**config.mk**
```make
export PLATFORM = asap7
export DESIGN_NAME = fifo_sync_param
export DESIGN_NICKNAME = d
export VERILOG_FILES = /design/src/rtl/fifo_pkg.sv /design/src/rtl/fifo_ctrl.sv /design/src/rtl/fifo_sync_param.sv
export SDC_FILE = /design/constraint.sdc
export NUM_CORES = 1
export LEC_CHECK = 0
export ABC_AREA = 1
export BUFFER_PORTS_ARGS = -buffer_cell BUFx3_ASAP7_75t_R
export CAP_MARGIN = 25
export CORE_MARGIN = 0.75
export CORE_UTILIZATION = 40
export CORNER = WC
export CTS_CLUSTER_SIZE = 40
export DETAILED_ROUTE_END_ITERATION = 12
export GPL_TIMING_DRIVEN = 1
export HOLD_SLACK_MARGIN = 5.0
export SLEW_MARGIN = 40
export SYNTH_ARGS = -nofsm -noshare
export SYNTH_HDL_FRONTEND = slang
export SYNTH_SLANG_ARGS = --single-unit
export TNS_END_PERCENT = 50
```
**constraint.sdc**
```tcl
# times in ps, capacitances in fF
create_clock -name clk -period 480 [get_ports clk]
set_input_delay 96 -clock clk [delete_from_list [all_inputs] [get_ports clk]]
set_output_delay 96 -clock clk [all_outputs]
set_load 10 [all_outputs]
```
**src/rtl/fifo_pkg.sv**
```systemverilog
// fifo_pkg: shared defaults, read-mode enum and width helper for the FIFO family
package fifo_pkg;
  localparam int DEF_DATA_W = 8;
  localparam int DEF_DEPTH = 8;
  typedef enum logic {STD, FWFT} fifo_mode_e;
  function automatic int clog2_safe(input int n);
    return (n <= 2) ? 1 : $clog2(n);
  endfunction
endpackage

```
**src/rtl/fifo_ctrl.sv**
```systemverilog
// fifo_ctrl: pointers, occupancy count, level flags and sticky error flags
module fifo_ctrl #(
  parameter int DEPTH = 8,
  parameter int AF_LVL = 6,
  parameter int AE_LVL = 2,
  parameter int AW = 3,
  parameter int CW = 4
) (
  input  logic          clk,
  input  logic          rst_n,
  input  logic          flush,
  input  logic          clr_err,
  input  logic          wr_en,
  input  logic          rd_en,
  output logic          push,
  output logic          pop,
  output logic [AW-1:0] wr_ptr,
  output logic [AW-1:0] rd_ptr,
  output logic [CW-1:0] count,
  output logic          full,
  output logic          empty,
  output logic          almost_full,
  output logic          almost_empty,
  output logic          overflow,
  output logic          underflow
);
  logic ov_set;
  logic uf_set;
  always_comb begin
    full = count == CW'(DEPTH);
    empty = count == '0;
    almost_full = count >= CW'(AF_LVL);
    almost_empty = count <= CW'(AE_LVL);
    push = !flush && wr_en && !full;
    pop = !flush && rd_en && !empty;
    ov_set = !flush && wr_en && full;
    uf_set = !flush && rd_en && empty;
  end
  always_ff @(posedge clk or negedge rst_n)
    if (!rst_n) begin
      wr_ptr <= '0;
      rd_ptr <= '0;
      count <= '0;
      overflow <= 1'b0;
      underflow <= 1'b0;
    end else begin
      wr_ptr <= flush ? '0 : wr_ptr + AW'(push);
      rd_ptr <= flush ? '0 : rd_ptr + AW'(pop);
      count <= flush ? '0 : count + CW'(push) - CW'(pop);
      overflow <= ov_set | (overflow & ~clr_err);
      underflow <= uf_set | (underflow & ~clr_err);
    end
endmodule

```
**src/rtl/fifo_sync_param.sv**
```systemverilog
// fifo_sync_param: parameterised single-clock FIFO with level flags, sticky errors, flush and optional FWFT read
module fifo_sync_param #(
  parameter int DATA_W = fifo_pkg::DEF_DATA_W,
  parameter int DEPTH = fifo_pkg::DEF_DEPTH,
  parameter int AF_LVL = 6,
  parameter int AE_LVL = 2,
  parameter int FWFT = 0
) (
  input  logic                   clk,
  input  logic                   rst_n,
  input  logic                   flush,
  input  logic                   clr_err,
  input  logic                   wr_en,
  input  logic [DATA_W-1:0]      wr_data,
  input  logic                   rd_en,
  output logic [DATA_W-1:0]      rd_data,
  output logic                   rd_valid,
  output logic                   full,
  output logic                   empty,
  output logic                   almost_full,
  output logic                   almost_empty,
  output logic [$clog2(DEPTH):0] count,
  output logic                   overflow,
  output logic                   underflow
);
  import fifo_pkg::*;
  localparam int AW = clog2_safe(DEPTH);
  localparam int CW = AW + 1;
  localparam fifo_mode_e MODE = (FWFT != 0) ? fifo_pkg::FWFT : fifo_pkg::STD;
  if (DATA_W < 1 || DATA_W > 32 || DEPTH < 2 || DEPTH > 64 || (DEPTH & (DEPTH - 1)) != 0 ||
      AE_LVL >= AF_LVL || AF_LVL > DEPTH) begin : g_bad_cfg
    $fatal(1, "fifo_sync_param: illegal DATA_W/DEPTH/AF_LVL/AE_LVL combination");
  end
  logic          push;
  logic          pop;
  logic [AW-1:0] wr_ptr;
  logic [AW-1:0] rd_ptr;
  logic [DATA_W-1:0] mem [DEPTH];
  fifo_ctrl #(
    .DEPTH (DEPTH),
    .AF_LVL(AF_LVL),
    .AE_LVL(AE_LVL),
    .AW    (AW),
    .CW    (CW)
  ) u_ctrl (
    .clk         (clk),
    .rst_n       (rst_n),
    .flush       (flush),
    .clr_err     (clr_err),
    .wr_en       (wr_en),
    .rd_en       (rd_en),
    .push        (push),
    .pop         (pop),
    .wr_ptr      (wr_ptr),
    .rd_ptr      (rd_ptr),
    .count       (count),
    .full        (full),
    .empty       (empty),
    .almost_full (almost_full),
    .almost_empty(almost_empty),
    .overflow    (overflow),
    .underflow   (underflow)
  );
  always_ff @(posedge clk)
    if (push) mem[wr_ptr] <= wr_data;
  if (MODE == fifo_pkg::FWFT) begin : g_fwft
    always_comb begin
      rd_data = empty ? '0 : mem[rd_ptr];
      rd_valid = !empty;
    end
  end else begin : g_std
    always_ff @(posedge clk or negedge rst_n)
      if (!rst_n) begin
        rd_data <= '0;
        rd_valid <= 1'b0;
      end else begin
        rd_valid <= pop;
        if (pop) rd_data <= mem[rd_ptr];
      end
  end
endmodule

```
**asap7_excerpts/config.mk**
```make
# Excerpt of asap7/config.mk
# The design's config.mk overrides what is set with ?=.
export DONT_USE_CELLS          = *x1p*_ASAP7* *xp*_ASAP7*
export DONT_USE_CELLS          += SDF* ICG*
export IO_PLACER_H             ?= M4
export IO_PLACER_V             ?= M5
export PLACE_DENSITY ?= 0.60
export MIN_ROUTING_LAYER       ?= M2
export MIN_CLK_ROUTING_LAYER   ?= M4
export MAX_ROUTING_LAYER       ?= M7
```
**asap7_excerpts/tech.lef**
```lef
# Excerpt of asap7/lef/asap7_tech_1x_201209.lef
LAYER M2
  TYPE ROUTING ;
  DIRECTION HORIZONTAL ;
  WIDTH 0.018 ;
  PITCH 0.045 0.036 ;
END M2
LAYER M3
  TYPE ROUTING ;
  DIRECTION VERTICAL ;
  PITCH 0.036 ;
  WIDTH 0.018 ;
END M3
LAYER M4
  TYPE ROUTING ;
  DIRECTION HORIZONTAL ;
  PITCH 0.048 ;
  WIDTH 0.024 ;
END M4
LAYER M5
  TYPE ROUTING ;
  DIRECTION VERTICAL ;
  PITCH 0.048 ;
  WIDTH 0.024 ;
END M5
LAYER M6
  TYPE ROUTING ;
  DIRECTION HORIZONTAL ;
  PITCH 0.064 ;
  WIDTH 0.032 ;
END M6
LAYER M7
  TYPE ROUTING ;
  DIRECTION VERTICAL ;
  PITCH 0.064 ;
  WIDTH 0.032 ;
  TYPE ROUTING ;
  DIRECTION VERTICAL ;
END M7
# Excerpt of asap7/lef/asap7sc7p5t_28_R_1x_220121a.lef
SITE asap7sc7p5t
  CLASS CORE ;
  SIZE 0.054 BY 0.270 ;
END asap7sc7p5t
```
**asap7_excerpts/setRC.tcl**
```tcl
# Excerpt of asap7/setRC.tcl
# kohm/um and fF/um, for estimates until the routed wires are extracted.
set_layer_rc -layer M2 -resistance 4.62311E-02 -capacitance 1.84542E-01
set_layer_rc -layer M3 -resistance 3.63251E-02 -capacitance 1.53955E-01
set_layer_rc -layer M4 -resistance 2.03083E-02 -capacitance 1.89434E-01
set_layer_rc -layer M5 -resistance 1.93005E-02 -capacitance 1.71593E-01
set_layer_rc -layer M6 -resistance 1.18619E-02 -capacitance 1.76146E-01
set_layer_rc -layer M7 -resistance 1.25311E-02 -capacitance 1.47030E-01
set_wire_rc -signal -resistance 3.23151E-02 -capacitance 1.73323E-01
set_wire_rc -clock -resistance 5.13971E-02 -capacitance 1.44549E-01
```
**asap7_excerpts/cells.lib**
```liberty
/* Excerpt of the cell library that the flow read, with its values unchanged. Cells: for some kinds
   of gate, the type with the most instances after synthesis of run 1. Some cells of the worst setup
   path after layout of run 1 are included. Delay tables are given for some arcs of that path, cut
   to the rows and columns near its slews and loads. The other tables are samples, cut to their
   first index points. All files have the units and conditions of the first. Everything else is left
   out. */
/* asap7/lib/NLDM/asap7sc7p5t_AO_RVT_SS_nldm_211120.lib.gz */
library (asap7sc7p5t_AO_RVT_SS_nldm_211120) {
  delay_model : table_lookup;
  capacitive_load_unit (1,ff);
  leakage_power_unit : "1pW";
  time_unit : "1ps";
  voltage_unit : "1V";
  nom_temperature : 100;
  nom_voltage : 0.63;
  operating_conditions (PVT_0P63V_100C) {
    process : 1;
    temperature : 100;
    voltage : 0.63;
  }
  lu_table_template (delay_template_7x7_x1) {
    variable_1 : input_net_transition;
    variable_2 : total_output_net_capacitance;
  }
  cell (AO21x1_ASAP7_75t_R) {
    area : 0.08748;
    leakage_power () {
      value : 1595.57;
    }
    pin (Y) {
      direction : output;
      function : "(A1 * A2) + (B)";
      timing () {
        related_pin : "A1";
        timing_sense : positive_unate;
        timing_type : combinational;
        cell_rise (delay_template_7x7_x1) {
          index_1 ("40, 80");
          index_2 ("0.72, 1.44");
          values ( \
            "32.5675, 37.8214", \
            "39.0299, 44.3527" \
          );
        }
      }
    }
    pin (A1) {
      direction : input;
      capacitance : 0.514506;
      rise_capacitance : 0.514506;
      fall_capacitance : 0.50706;
    }
    pin (A2) {
      direction : input;
      capacitance : 0.528252;
      rise_capacitance : 0.528014;
      fall_capacitance : 0.528252;
    }
    pin (B) {
      direction : input;
      capacitance : 0.529141;
      rise_capacitance : 0.525341;
      fall_capacitance : 0.529141;
    }
  }
}
/* asap7/lib/NLDM/asap7sc7p5t_INVBUF_RVT_SS_nldm_220122.lib.gz */
library (asap7sc7p5t_INVBUF_RVT_SS_nldm_211120) {
  lu_table_template (delay_template_7x7_x1) {
    variable_1 : input_net_transition;
    variable_2 : total_output_net_capacitance;
  }
  cell (BUFx2_ASAP7_75t_R) {
    area : 0.0729;
    pin (Y) {
      direction : output;
      function : "A";
      timing () {
        related_pin : "A";
        timing_sense : positive_unate;
        timing_type : combinational;
        cell_fall (delay_template_7x7_x1) {
          index_1 ("20, 40, 80");
          index_2 ("2.88, 5.76");
          values ( \
            "37.607, 45.5072", \
            "44.6455, 52.5143", \
            "56.051, 64.2226" \
          );
        }
      }
    }
    pin (A) {
      direction : input;
      capacitance : 0.5065;
      rise_capacitance : 0.5065;
      fall_capacitance : 0.506375;
    }
  }
  cell (BUFx3_ASAP7_75t_R) {
    area : 0.08748;
    pin (Y) {
      direction : output;
      function : "A";
      timing () {
        related_pin : "A";
        timing_sense : positive_unate;
        timing_type : combinational;
        cell_rise (delay_template_7x7_x1) {
          index_1 ("10, 20");
          index_2 ("5.76, 11.52");
          values ( \
            "33.8478, 46.5008", \
            "37.5719, 50.2205" \
          );
        }
      }
    }
    pin (A) {
      direction : input;
      capacitance : 0.587707;
      rise_capacitance : 0.587656;
      fall_capacitance : 0.587707;
    }
  }
  cell (INVx1_ASAP7_75t_R) {
    area : 0.04374;
    pin (Y) {
      direction : output;
      function : "!A";
      timing () {
        related_pin : "A";
        timing_sense : negative_unate;
        timing_type : combinational;
        cell_rise (delay_template_7x7_x1) {
          index_1 ("20, 40");
          index_2 ("1.44, 2.88, 5.76");
          values ( \
            "20.0288, 29.3156, 47.7034", \
            "26.8262, 36.9058, 55.3468" \
          );
        }
      }
    }
    pin (A) {
      direction : input;
      capacitance : 0.578766;
      rise_capacitance : 0.578766;
      fall_capacitance : 0.578112;
    }
  }
}
/* asap7/lib/NLDM/asap7sc7p5t_OA_RVT_SS_nldm_211120.lib.gz */
library (asap7sc7p5t_OA_RVT_SS_nldm_211120) {
  cell (OA21x2_ASAP7_75t_R) {
    area : 0.10206;
    leakage_power () {
      value : 2495.68;
    }
    pin (Y) {
      direction : output;
      function : "(A1 * B) + (A2 * B)";
    }
    pin (A1) {
      direction : input;
      capacitance : 0.513005;
      rise_capacitance : 0.508331;
      fall_capacitance : 0.513005;
    }
    pin (A2) {
      direction : input;
      capacitance : 0.542924;
      rise_capacitance : 0.542924;
      fall_capacitance : 0.542145;
    }
    pin (B) {
      direction : input;
      capacitance : 0.531608;
      rise_capacitance : 0.531608;
      fall_capacitance : 0.525547;
    }
  }
}
/* asap7/lib/NLDM/asap7sc7p5t_SEQ_RVT_SS_nldm_220123.lib */
library (asap7sc7p5t_SEQ_RVT_SS_nldm_220123) {
  lu_table_template (delay_template_7x7) {
    variable_1 : input_net_transition;
    variable_2 : total_output_net_capacitance;
  }
  power_lut_template (passive_power_template_7x1) {
    variable_1 : input_transition_time;
  }
  cell (DFFASRHQNx1_ASAP7_75t_R) {
    area : 0.37908;
    pin (QN) {
      direction : output;
      function : "IQN";
      timing () {
        related_pin : "CLK";
        timing_sense : non_unate;
        timing_type : rising_edge;
        cell_fall (delay_template_7x7) {
          index_1 ("10, 20, 40");
          index_2 ("1.44, 2.88");
          values ( \
            "91.5516, 105.75", \
            "95.2297, 109.433", \
            "102.134, 116.347" \
          );
        }
      }
    }
    pin (CLK) {
      direction : input;
      capacitance : 0.433982;
      rise_capacitance : 0.433982;
      fall_capacitance : 0.433396;
    }
    pin (D) {
      direction : input;
      capacitance : 0.527811;
      rise_capacitance : 0.527811;
      fall_capacitance : 0.521693;
    }
    pin (RESETN) {
      direction : input;
      capacitance : 0.704025;
      rise_capacitance : 0.704025;
      fall_capacitance : 0.701066;
    }
    pin (SETN) {
      direction : input;
      capacitance : 1.02641;
      rise_capacitance : 1.02641;
      fall_capacitance : 1.0259;
    }
    ff (IQN,IQNN) {
      clear : "!SETN";
      clocked_on : "CLK";
      next_state : "!D";
      preset : "!RESETN";
    }
  }
  cell (DFFHQNx1_ASAP7_75t_R) {
    area : 0.2916;
    leakage_power () {
      value : 3148.24;
    }
    pin (QN) {
      direction : output;
      function : "IQN";
    }
    pin (CLK) {
      direction : input;
      capacitance : 0.446638;
      rise_capacitance : 0.446567;
      fall_capacitance : 0.446638;
      internal_power () {
        when : "(!D * !QN)";
        fall_power (passive_power_template_7x1) {
          index_1 ("5, 10, 20");
          values ( \
            "0.451302, 0.449199, 0.445102" \
          );
        }
      }
    }
    pin (D) {
      direction : input;
      capacitance : 0.524726;
      rise_capacitance : 0.524726;
      fall_capacitance : 0.518657;
    }
    ff (IQN,IQNN) {
      clocked_on : "CLK";
      next_state : "!D";
    }
  }
}
/* asap7/lib/NLDM/asap7sc7p5t_SIMPLE_RVT_SS_nldm_211120.lib.gz */
library (asap7sc7p5t_SIMPLE_RVT_SS_nldm_211120) {
  cell (NAND2x1_ASAP7_75t_R) {
    area : 0.08748;
    leakage_power () {
      value : 1019.9;
    }
    pin (Y) {
      direction : output;
      function : "(!A) + (!B)";
    }
    pin (A) {
      direction : input;
      capacitance : 0.924899;
      rise_capacitance : 0.924899;
      fall_capacitance : 0.89242;
    }
    pin (B) {
      direction : input;
      capacitance : 0.924444;
      rise_capacitance : 0.924352;
      fall_capacitance : 0.924444;
    }
  }
}
```
# == The excerpt's cells in the synthesized netlist of run 1 ==
# synth_cell_usage
lib_cell,count,area_um2
NAND2x1,88,7.698
OA21x2,66,6.736
DFFHQNx1,64,18.662
AO21x1,59,5.161
INVx1,24,1.050
DFFASRHQNx1,21,7.961
BUFx2,12,0.875
BUFx3,1,0.087
other types (19),97,11.329
total,432,59.559

# == Worst setup path after layout of run 1, arc by arc ==
# Loads are pin plus wire capacitance. Wire resistance can move a delay away from a plain table lookup.
# layout_launch
path_kind,register to output
launch_clock_arrival_ps,91.8
# layout_path_arcs
lib_cell,arc,edges,wire_delay_in_ps,in_slew_ps,fanout,load_fF,arc_delay_ps
DFFASRHQNx1,CLK->QN,rise->fall,0.0,34.8,2,1.74,103.2
BUFx2,A->Y,fall->fall,0.1,48.3,4,3.74,49.3
INVx1,A->Y,fall->rise,0.2,27.3,3,3.44,35.6
AO21x1,A1->Y,rise->rise,0.2,56.0,1,0.61,34.3
BUFx3,A->Y,rise->rise,0.0,16.5,1,10.13,45.4
# layout_capture
arrival_ps,360.9
required_ps,384.0
path_slack_ps,23.1

==> impl_metrics.yaml, run 1 <==
drt:
  drc: 0
  drtIter0Drc: 69
  wire_per_inst_um: 1.99
  vias: 3895
  vias_per_cell: 6.67
  routed_wl_mm: 1.16
  ant_nets: 0
  first_pass_iters: 4
timing:
  tightest_slew_ps: 155
  maxSlewViolCount: 0
  slew-limit-headroom_pct: 51.5
  setup_ws_ps: 23.1
  fin_crit_sh_pct: 95.2
  rsz0062_at_grt: "no"
  finalSetupViolations: 0
  max_freq_mhz: 2190
  finalSetupTns_ps: 0
  skew_ps: 7.03
  fin_crit_ps: 457
  hold_viol_final: 0
power_and_ir_drop:
  fin_total_pwr_uw: 631
  peakVddDrop_mv: 2.18
  power-per-cell-area_nw_per_um2: 9440
  p_leak_nw: 777
synth:
  yosys-top-cells-area: "DFFHQNx1 31%, DFFASRHQNx1 13%, NAND2x1 13%, OA21x2 11%, AO21x1 8.7%"
  ys_seq_elements: 85
  ys_seq_area_share_pct: 44.7
  synth.largest_area_cell: "DFFHQNx1"
  syn_inst: 432
  post-synth-top-count-cell: "NAND2x1"
  ys.warnings.count: 1
  async_flop_share_pct: 24.7
  avgSynthCellArea_um2: 0.138
  syn_area_um2: 59.6
  yosys.area.top_type_share_pct: 31.3
  synth-main-ff-cell: "DFFHQNx1"
  synth_common_cells: "88 x NAND2x1, 66 x OA21x2, 64 x DFFHQNx1"
  yosysUniqueCellTypes: 27
placement:
  dpl-instance-area_um2: 64.9
  pre_cts_ws_ps: 12.7
  gp_congestion: 0.544
  placed_cells: 567
  io_buffers: 32
  dpl.hpwl_um: 746
clocking:
  clk-insertion-delay-late_ps: 94
  clk_pin_slew_worst_paths_ps: 39
  clockRootBuffer: "BUFx4"
  cts_tree: "built"
  clock-sinks: 85
  numCtsBuffers: 9
  cts_buffer_depth: 2
  postCtsSetupRepairBufs: 0
  cts_max_level: 3
die:
  core_um2: 144
  start_util_pct: 41.3
  die_width_um: 13.7
  top_level_ports: 33
  row_count: 44
  die_h_um: 13.7
  dieArea_um2: 188
global_route:
  grtUsageTotal_pct: 7.79
  grt-ovfl-total: 0
  grt_max_degree: 33
  grt_pass1_wl_mm: 1.83
  grt_pass1_vias: 3573
setup_path:
  start_kind: "register"
  endpoint_kind: "primary output"
  regToRegSetupSlack_ps: 27
  critical_path_required_ps: 384
  setup.worst_path.class: "register to primary output"
  crit_fanout: 4
  cp.arrival_ps: 361
worst_hold_path:
  hold_class: "input port to async pin"
cells_and_area:
  final_area_um2: 66.8
  final_cells: 584
  nets: 506
  drive_gt1_share_pct: 33.1
  antennaDiodeCount: 0
  syn2layout_area_growth_pct: 12.2
run_status:
  status: "completed"
flow_run:
  maxCapViolCount: 0
sequential cells by signal, summed over array words and instances, names as in the netlist:
| name | cells |
|---|---|
| rd_valid | 1 |
| u_ctrl.overflow | 1 |
| u_ctrl.underflow | 1 |
| mem | 64 |
| u_ctrl.count | 4 |
| rd_data | 8 |
| u_ctrl.wr_ptr | 3 |
| u_ctrl.rd_ptr | 3 |
final timing paths:
path,start,to,depth (start not counted)
worst min register to register,mem[3][1],mem[3][1],2
worst min-delay path,rst_n,u_ctrl.count[3],2
worst max-delay path,u_ctrl.count[1],almost_full,4
min in group clk,clr_err,u_ctrl.overflow,3
worst max register to register,u_ctrl.count[0],u_ctrl.count[2],10
max in group asynchronous,rst_n,rd_data[4],2
cell families (layout without fill, tap and decap cells):
kind of cell / count (synthesis) / count (layout) / synth area share (%)
compound gates: 160 / 160 / 27.0
simple gates: 135 / 135 / 21.2
flops: 85 / 85 / 44.7
buf+inv: 48 / 92 / 6.10
xor+xnor: 2 / 2 / 0.539
fa+ha+maj: 1 / 1 / 0.343
other cells: 1 / 21 / 0.0734
routing by layer:
metal | global-route usage, % | vias to the layer above | wire length (um)
M1 | - | 1523 | -
M2 | 18.1 | 2189 | 489
M3 | 15.7 | 160 | 576
M4 | 1.52 | 23 | 69
M5 | 2.51 | 0 | 24
M6 | 0 | 0 | 0
M7 | 0 | - | 0
where the power goes:
part	leakage (nW)	switching, mW	total [mW]	internal [mW]
combinational	489	0.165	0.286	0.120
sequential	257	0.0199	0.238	0.217
clock	31.5	0.0546	0.107	0.0526
layout make-up:
| type | instances | area, um2 |
|---|---|---|
| Fill cell | 759 | 77.5 |
| Tie cell | 21 | 0.919 |
| Tap cell | 88 | 2.57 |
| Multi-Input combinational cell | 298 | 29.4 |
| Inverter | 26 | 1.27 |
| Clock buffer | 15 | 1.76 |
| Clock inverter | 1 | 0.0729 |
| Sequential cell | 85 | 26.6 |
| Timing Repair Buffer | 50 | 4.23 |
cell usage in the layout, fill, tap and decap left out, drive strengths merged:
master and count:
INV 27, NAND2 97, OR2 1, NOR3 1
AND3 11, OAI21 21, AO32 2, FA 1
NOR2 13, OA21 66, AO21 59, AOI21 11
XNOR2 2, AND2 12, DFFASRHQN 21, AO31 1
TIEHI 21, BUF 65, DFFHQN 64
timing repair:
action	in CTS	in global routing
setup endpoints to repair	0	1
hold buffers	1	0
hold endpoints to repair	15	0
gates resized for setup	0	1
stage by stage:
stage               utilization [%]  hold slack (ps)
CTS                            46.3             23.2
floorplan                         -             67.8
detailed placement             45.0             95.7
finish                         46.3             24.6
global placement               44.9             95.9
global route                   46.3             20.7
critical path, cell delays in order, from the launching register on:
cell         delay (ps)
DFFASRHQNx1         103
BUFx2                49
INVx1                36
AO21x1               34
BUFx3                45
Note: power is estimated with default switching activity, not from simulation.
==> run 2: changes to the inputs <==
--- a/config.mk
+++ b/config.mk
@@ -8,6 +8,7 @@
 export ABC_AREA = 1
 export BUFFER_PORTS_ARGS = -buffer_cell BUFx3_ASAP7_75t_R
 export CAP_MARGIN = 25
+export CORE_ASPECT_RATIO = 0.7
 export CORE_MARGIN = 0.75
 export CORE_UTILIZATION = 40
 export CORNER = WC
==> run 2 against run 1 <==
- clock skew increased by 0.89 ps
- final cell count fell by 2.6%
- first-iteration DRC count grew 20%
- utilization decreased by 0.14 points
- sequential cell count unchanged
- hold slack lost 3.7 ps
- clock power increased by 20%
- register-to-register slack lost 11 ps
- non-clock buffer count shrank 1
- sequential power hardly changed
- fmax down 1.5%
- critical path type is now register to register
- critical endpoint is now rd_data[7]
- largest cell class unchanged
- largest power group unchanged
==> impl_metrics.yaml, run 2 (synthesis gave the netlist of run 1 again) <==
die:
  core_um2: 145
  row_count: 37
  start_util_pct: 41.0
  die_h_um: 11.7
  top_level_ports: 33
  dieArea_um2: 188
  die_width_um: 16.1
global_route:
  grt_max_degree: 33
  grt_pass1_wl_mm: 1.83
  grt-ovfl-total: 0
  grtUsageTotal_pct: 7.90
  grt_pass1_vias: 3539
drt:
  wire_per_inst_um: 2.04
  wl_m3_um: 502
  vias_per_cell: 6.97
  drc: 0
  drtIter0Drc: 83
  first_pass_iters: 2
  routed_wl_mm: 1.16
  vias: 3968
  wl_m2_um: 538
  ant_nets: 0
  dr_wl_m4_um: 95
setup_path:
  timing.rr.start: "u_ctrl.count[0]"
  start_kind: "register"
  regToRegSetupSlack_ps: 16
  setup.worst_path.class: "register to register"
  crit_slowest_cell: "DFFASRHQNx1"
  cpLargestDelayFamily: "buffers and inverters"
  endpoint_kind: "register"
  rr_worst_depth: 8
  path_buf_inv: 3
  cp_cell_sequence: "NAND2x1, NOR2x2, NOR2x2, BUFx2, INVx1, BUFx2, NAND2x1, OAI21x1"
  reg2reg_to: "rd_data[7]"
  crit_fanout: 12
  worst_path_largest_cell_delay_ps: 107
  critical_path_required_ps: 569
  cp.arrival_ps: 553
cells_and_area:
  fillCellCount: 738
  nets: 505
  reg_top3: "mem x64, rd_data x8, u_ctrl.count x4"
  drive_gt1_share_pct: 33.3
  largest_reg_flops: 64
  antennaDiodeCount: 0
  syn2layout_area_growth_pct: 12.5
  fin_util_pct: 46.2
  mostFrequentLayoutCells: "87 x NAND2x1, 66 x OA21x2, 64 x DFFHQNx1"
  largest_register: "mem"
  final_common_cell: "NAND2x1"
timing:
  hold_viol_final: 0
  finalSetupTns_ps: 0
  worst_hold_slack_ps: 20.9
  skew_ps: 7.92
  fin_crit_sh_pct: 96.7
  fin_crit_ps: 464
  maxSlewViolCount: 0
  max_freq_mhz: 2150
  tightest_slew_ps: 149
  finalSetupViolations: 0
  slew-limit-headroom_pct: 53.5
  rsz0062_at_grt: "no"
clocking:
  postCtsSetupRepairBufs: 0
  clock-sinks: 85
  cts_max_level: 3
  cts_buffer_depth: 2
  clk-insertion-delay-late_ps: 98
  numCtsBuffers: 9
  clockRootBuffer: "BUFx4"
  clk_pin_slew_worst_paths_ps: 41
  cts_tree: "built"
placement:
  gp_congestion: 0.551
  dpl.hpwl_um: 784
  io_buffers: 32
run_status:
  status: "completed"
power_and_ir_drop:
  peakVddDrop_mv: 2.49
  power-per-cell-area_nw_per_um2: 9770
  fin_total_pwr_uw: 655
  p_leak_nw: 796
flow_run:
  maxCapViolCount: 0
worst_hold_path:
  hold_class: "input port to async pin"
[run 2: worst register-to-register path, stage by stage (launching register included)]
cell         delay [ps]
DFFASRHQNx1         107
NAND2x1              48
NOR2x2               31
NOR2x2               24
BUFx2                79
INVx1                64
BUFx2                59
NAND2x1              26
OAI21x1              19
[run 2: layout make-up]
cell class | instances | area [um2] | area share (%)
clock buffers | 12 | 1.91 | 2.85
tie cells | 21 | 0.919 | 1.37
repair buffers | 49 | 4.29 | 6.40
inverters | 26 | 1.30 | 1.94
well taps | 74 | 2.16 | 3.22
multi-input cells | 298 | 29.4 | 43.9
clock inverters | 4 | 0.408 | 0.609
flip-flops and latches | 85 | 26.6 | 39.7
[run 2: worst max-delay path by stage]
| stage | startpoint | to | slack, ps | depth (start not counted) |
|---|---|---|---|---|
| final | u_ctrl.count[0] | rd_data[7] | 16 | 8 |
| after global routing | u_ctrl.count[3] | rd_data[7] | 0.2 | 8 |
| after CTS | u_ctrl.count[2] | full | 5 | 5 |
| after detailed placement | flush | rd_data[4] | 3 | 9 |
| after global placement | flush | rd_data[4] | 6 | 9 |
| after floorplan | u_ctrl.count[2] | u_ctrl.count[2] | -36 | 10 |
[run 2: layer usage]
layer	vias to the layer above	track usage, %	part of all wire, %
M7	-	0	0
M6	0	0	0
M5	0	1.85	2.0
M4	28	2.74	8.2
M3	178	13.8	43
M2	2242	20.3	46
M1	1520	-	-
[run 2: repair_timing]
action | in CTS | in global routing
hold endpoints to repair | 21 | 0
endpoints found under the setup margin | 0 | 2
hold buffers | 1 | 0
resized for setup | 0 | 4
[run 2: power by group]
part	total (mW)	internal, mW	leakage, nW	switching [mW]
Clock	0.128	0.0664	43.6	0.0611
Sequential	0.238	0.217	257	0.0201
Combinational	0.289	0.121	495	0.168
[run 2: per-stage QoR]
stage	setup slack [ps]	std cells	area, um2
after floorplan	-36.1	452	60.6
after global placement	5.96	548	64.0
after detailed placement	3.02	552	64.5
after CTS	4.60	569	66.9
after global routing	0.153	569	67.0
final	15.9	569	67.0
==> run 3: changes to the inputs <==
--- a/config.mk
+++ b/config.mk
@@ -12,6 +12,7 @@
 export CORE_MARGIN = 0.75
 export CORE_UTILIZATION = 40
 export CORNER = WC
+export CTS_BUF_LIST = BUFx16f_ASAP7_75t_R
 export CTS_CLUSTER_SIZE = 40
 export DETAILED_ROUTE_END_ITERATION = 12
 export GPL_TIMING_DRIVEN = 1
==> run 3 against run 2 <==
- sequential cell count is the same
- total power grew 11%
- clock power up 56%
- largest cell class unchanged
- sequential share of layout area decreased by 0.89 points
- clock skew decreased by 1.6 ps
- utilization grew 1.1 points
- critical path type unchanged
- sequential power about the same
- final cell count decreased by 0.18%
- hold slack better by 16 ps
- final area is 2.3% higher
==> impl_metrics.yaml, run 3 (synthesis gave the netlist of run 1 again) <==
timing:
  hold_viol_final: 0
  slew-limit-headroom_pct: 53.8
  setup_ws_ps: 19.3
  tightest_slew_ps: 148
  rsz0062_at_grt: "no"
  max_freq_mhz: 2170
  fin_crit_ps: 461
  worst_hold_slack_ps: 37.0
  fin_crit_sh_pct: 96.0
  skew_ps: 6.29
  finalSetupViolations: 0
  maxSlewViolCount: 0
global_route:
  grtUsageTotal_pct: 7.90
  grt_max_degree: 33
  grt_pass1_vias: 3558
  grt_pass1_wl_mm: 1.84
  grt-ovfl-total: 0
cells_and_area:
  fin_util_pct: 47.2
  final_common_cell: "NAND2x1"
  nets: 504
  reg_top3: "mem x64, rd_data x8, u_ctrl.count x4"
  final_cells: 568
  fillCellCount: 730
  largest_register: "mem"
  final_area_um2: 68.5
  antennaDiodeCount: 0
  mostFrequentLayoutCells: "87 x NAND2x1, 66 x OA21x2, 64 x DFFHQNx1"
  largest_reg_flops: 64
  syn2layout_area_growth_pct: 15.0
  drive_gt1_share_pct: 33.0
drt:
  routed_wl_mm: 1.16
  ant_nets: 0
  vias: 3962
  vias_per_cell: 6.98
  drtIter0Drc: 88
  dr_wl_m4_um: 89
  drc: 0
  wl_m2_um: 542
  first_pass_iters: 2
  wl_m3_um: 506
  wire_per_inst_um: 2.05
worst_hold_path:
  hold_class: "input port to async pin"
clocking:
  postCtsSetupRepairBufs: 0
  cts.repair.resized: 0
  clk-insertion-delay-late_ps: 67
  cts_tree: "built"
  clockRootBuffer: "BUFx16f"
  clk_pin_slew_worst_paths_ps: 17
  cts_max_level: 3
  cts_hold_buffers: 0
  clock-sinks: 85
  cts_buffer_depth: 2
  numCtsBuffers: 9
placement:
  dpl.hpwl_um: 784
  pre_cts_ws_ps: 3.02
  placed_cells: 552
  dpl-instance-area_um2: 64.5
  gp_congestion: 0.551
  io_buffers: 32
die:
  die_h_um: 11.7
  dieArea_um2: 188
  top_level_ports: 33
  core_um2: 145
  row_count: 37
  die_width_um: 16.1
  start_util_pct: 41.0
power_and_ir_drop:
  p_switching_uw: 260
  p_seq_share_pct: 33.0
  internal_power_uw: 467
  peakVddDrop_mv: 2.62
  pwr-share-clk_pct: 27.4
  power-per-cell-area_nw_per_um2: 10600
  swShare_pct: 35.7
  p_leak_nw: 834
  power_frac_comb_pct: 39.6
flow_run:
  maxCapViolCount: 0
setup_path:
  start_kind: "register"
  setup.worst_path.class: "register to register"
  critical_path_required_ps: 518
  cp.arrival_ps: 499
  endpoint_kind: "register"
  crit_fanout: 5
run_status:
  status: "completed"
==> run 3: worst paths after layout <==
path	to	cells past startpoint	startpoint	slack (ps)
max	u_ctrl.count[2]	9	u_ctrl.count[2]	19
min	u_ctrl.count[1]	1	rst_n	37
max reg2reg	u_ctrl.count[2]	9	u_ctrl.count[2]	19
min reg2reg	mem[3][0]	2	mem[3][0]	97
max in group asynchronous	rd_data[6]	1	rst_n	407
min in group clk	u_ctrl.underflow	3	clr_err	65
==> run 3: cell type report <==
| type | instances | area, um2 | area share (%) |
|---|---|---|---|
| well taps | 74 | 2.16 | 3.15 |
| flip-flops and latches | 85 | 26.6 | 38.9 |
| repair buffers | 48 | 4.16 | 6.07 |
| tie cells | 21 | 0.919 | 1.34 |
| multi-input cells | 298 | 29.4 | 42.9 |
| clock buffers | 11 | 3.53 | 5.15 |
| clock inverters | 5 | 0.467 | 0.681 |
| inverters | 26 | 1.28 | 1.87 |
==> run 3: power by group through the flow <==
stage | sequential [mW] | clock (mW) | combinational (mW)
after floorplan | 0.245 | 0 | 0.236
after global placement | 0.244 | 0 | 0.287
after detailed placement | 0.244 | 0 | 0.288
after CTS | 0.240 | 0.201 | 0.289
after global routing | 0.242 | 0.207 | 0.300
final | 0.240 | 0.200 | 0.288
==> run 3: critical path, stage by stage (launching register included) <==
cell and delay, ps:
DFFASRHQNx1 100, BUFx2 55, INVx5 17, NOR2x1 20, AOI21x1 47, AND2x2 49, INVx2 16, FAx1 46
OR2x2 45, AND3x1 34
==> run 3: stage by stage <==
step | setup TNS [ps] | power, mW
after floorplan | -59.9 | 0.481
after global placement | 0 | 0.531
after detailed placement | 0 | 0.532
after CTS | 0 | 0.731
after global routing | 0 | 0.750
final | 0 | 0.728
==> run 3: metal layers <==
layer | global-route usage [%] | share of wire (%)
M2 | 20.1 | 47
M3 | 14.0 | 44
M4 | 2.66 | 7.7
M5 | 2.01 | 2.1
M6 | 0 | 0
M7 | 0 | 0
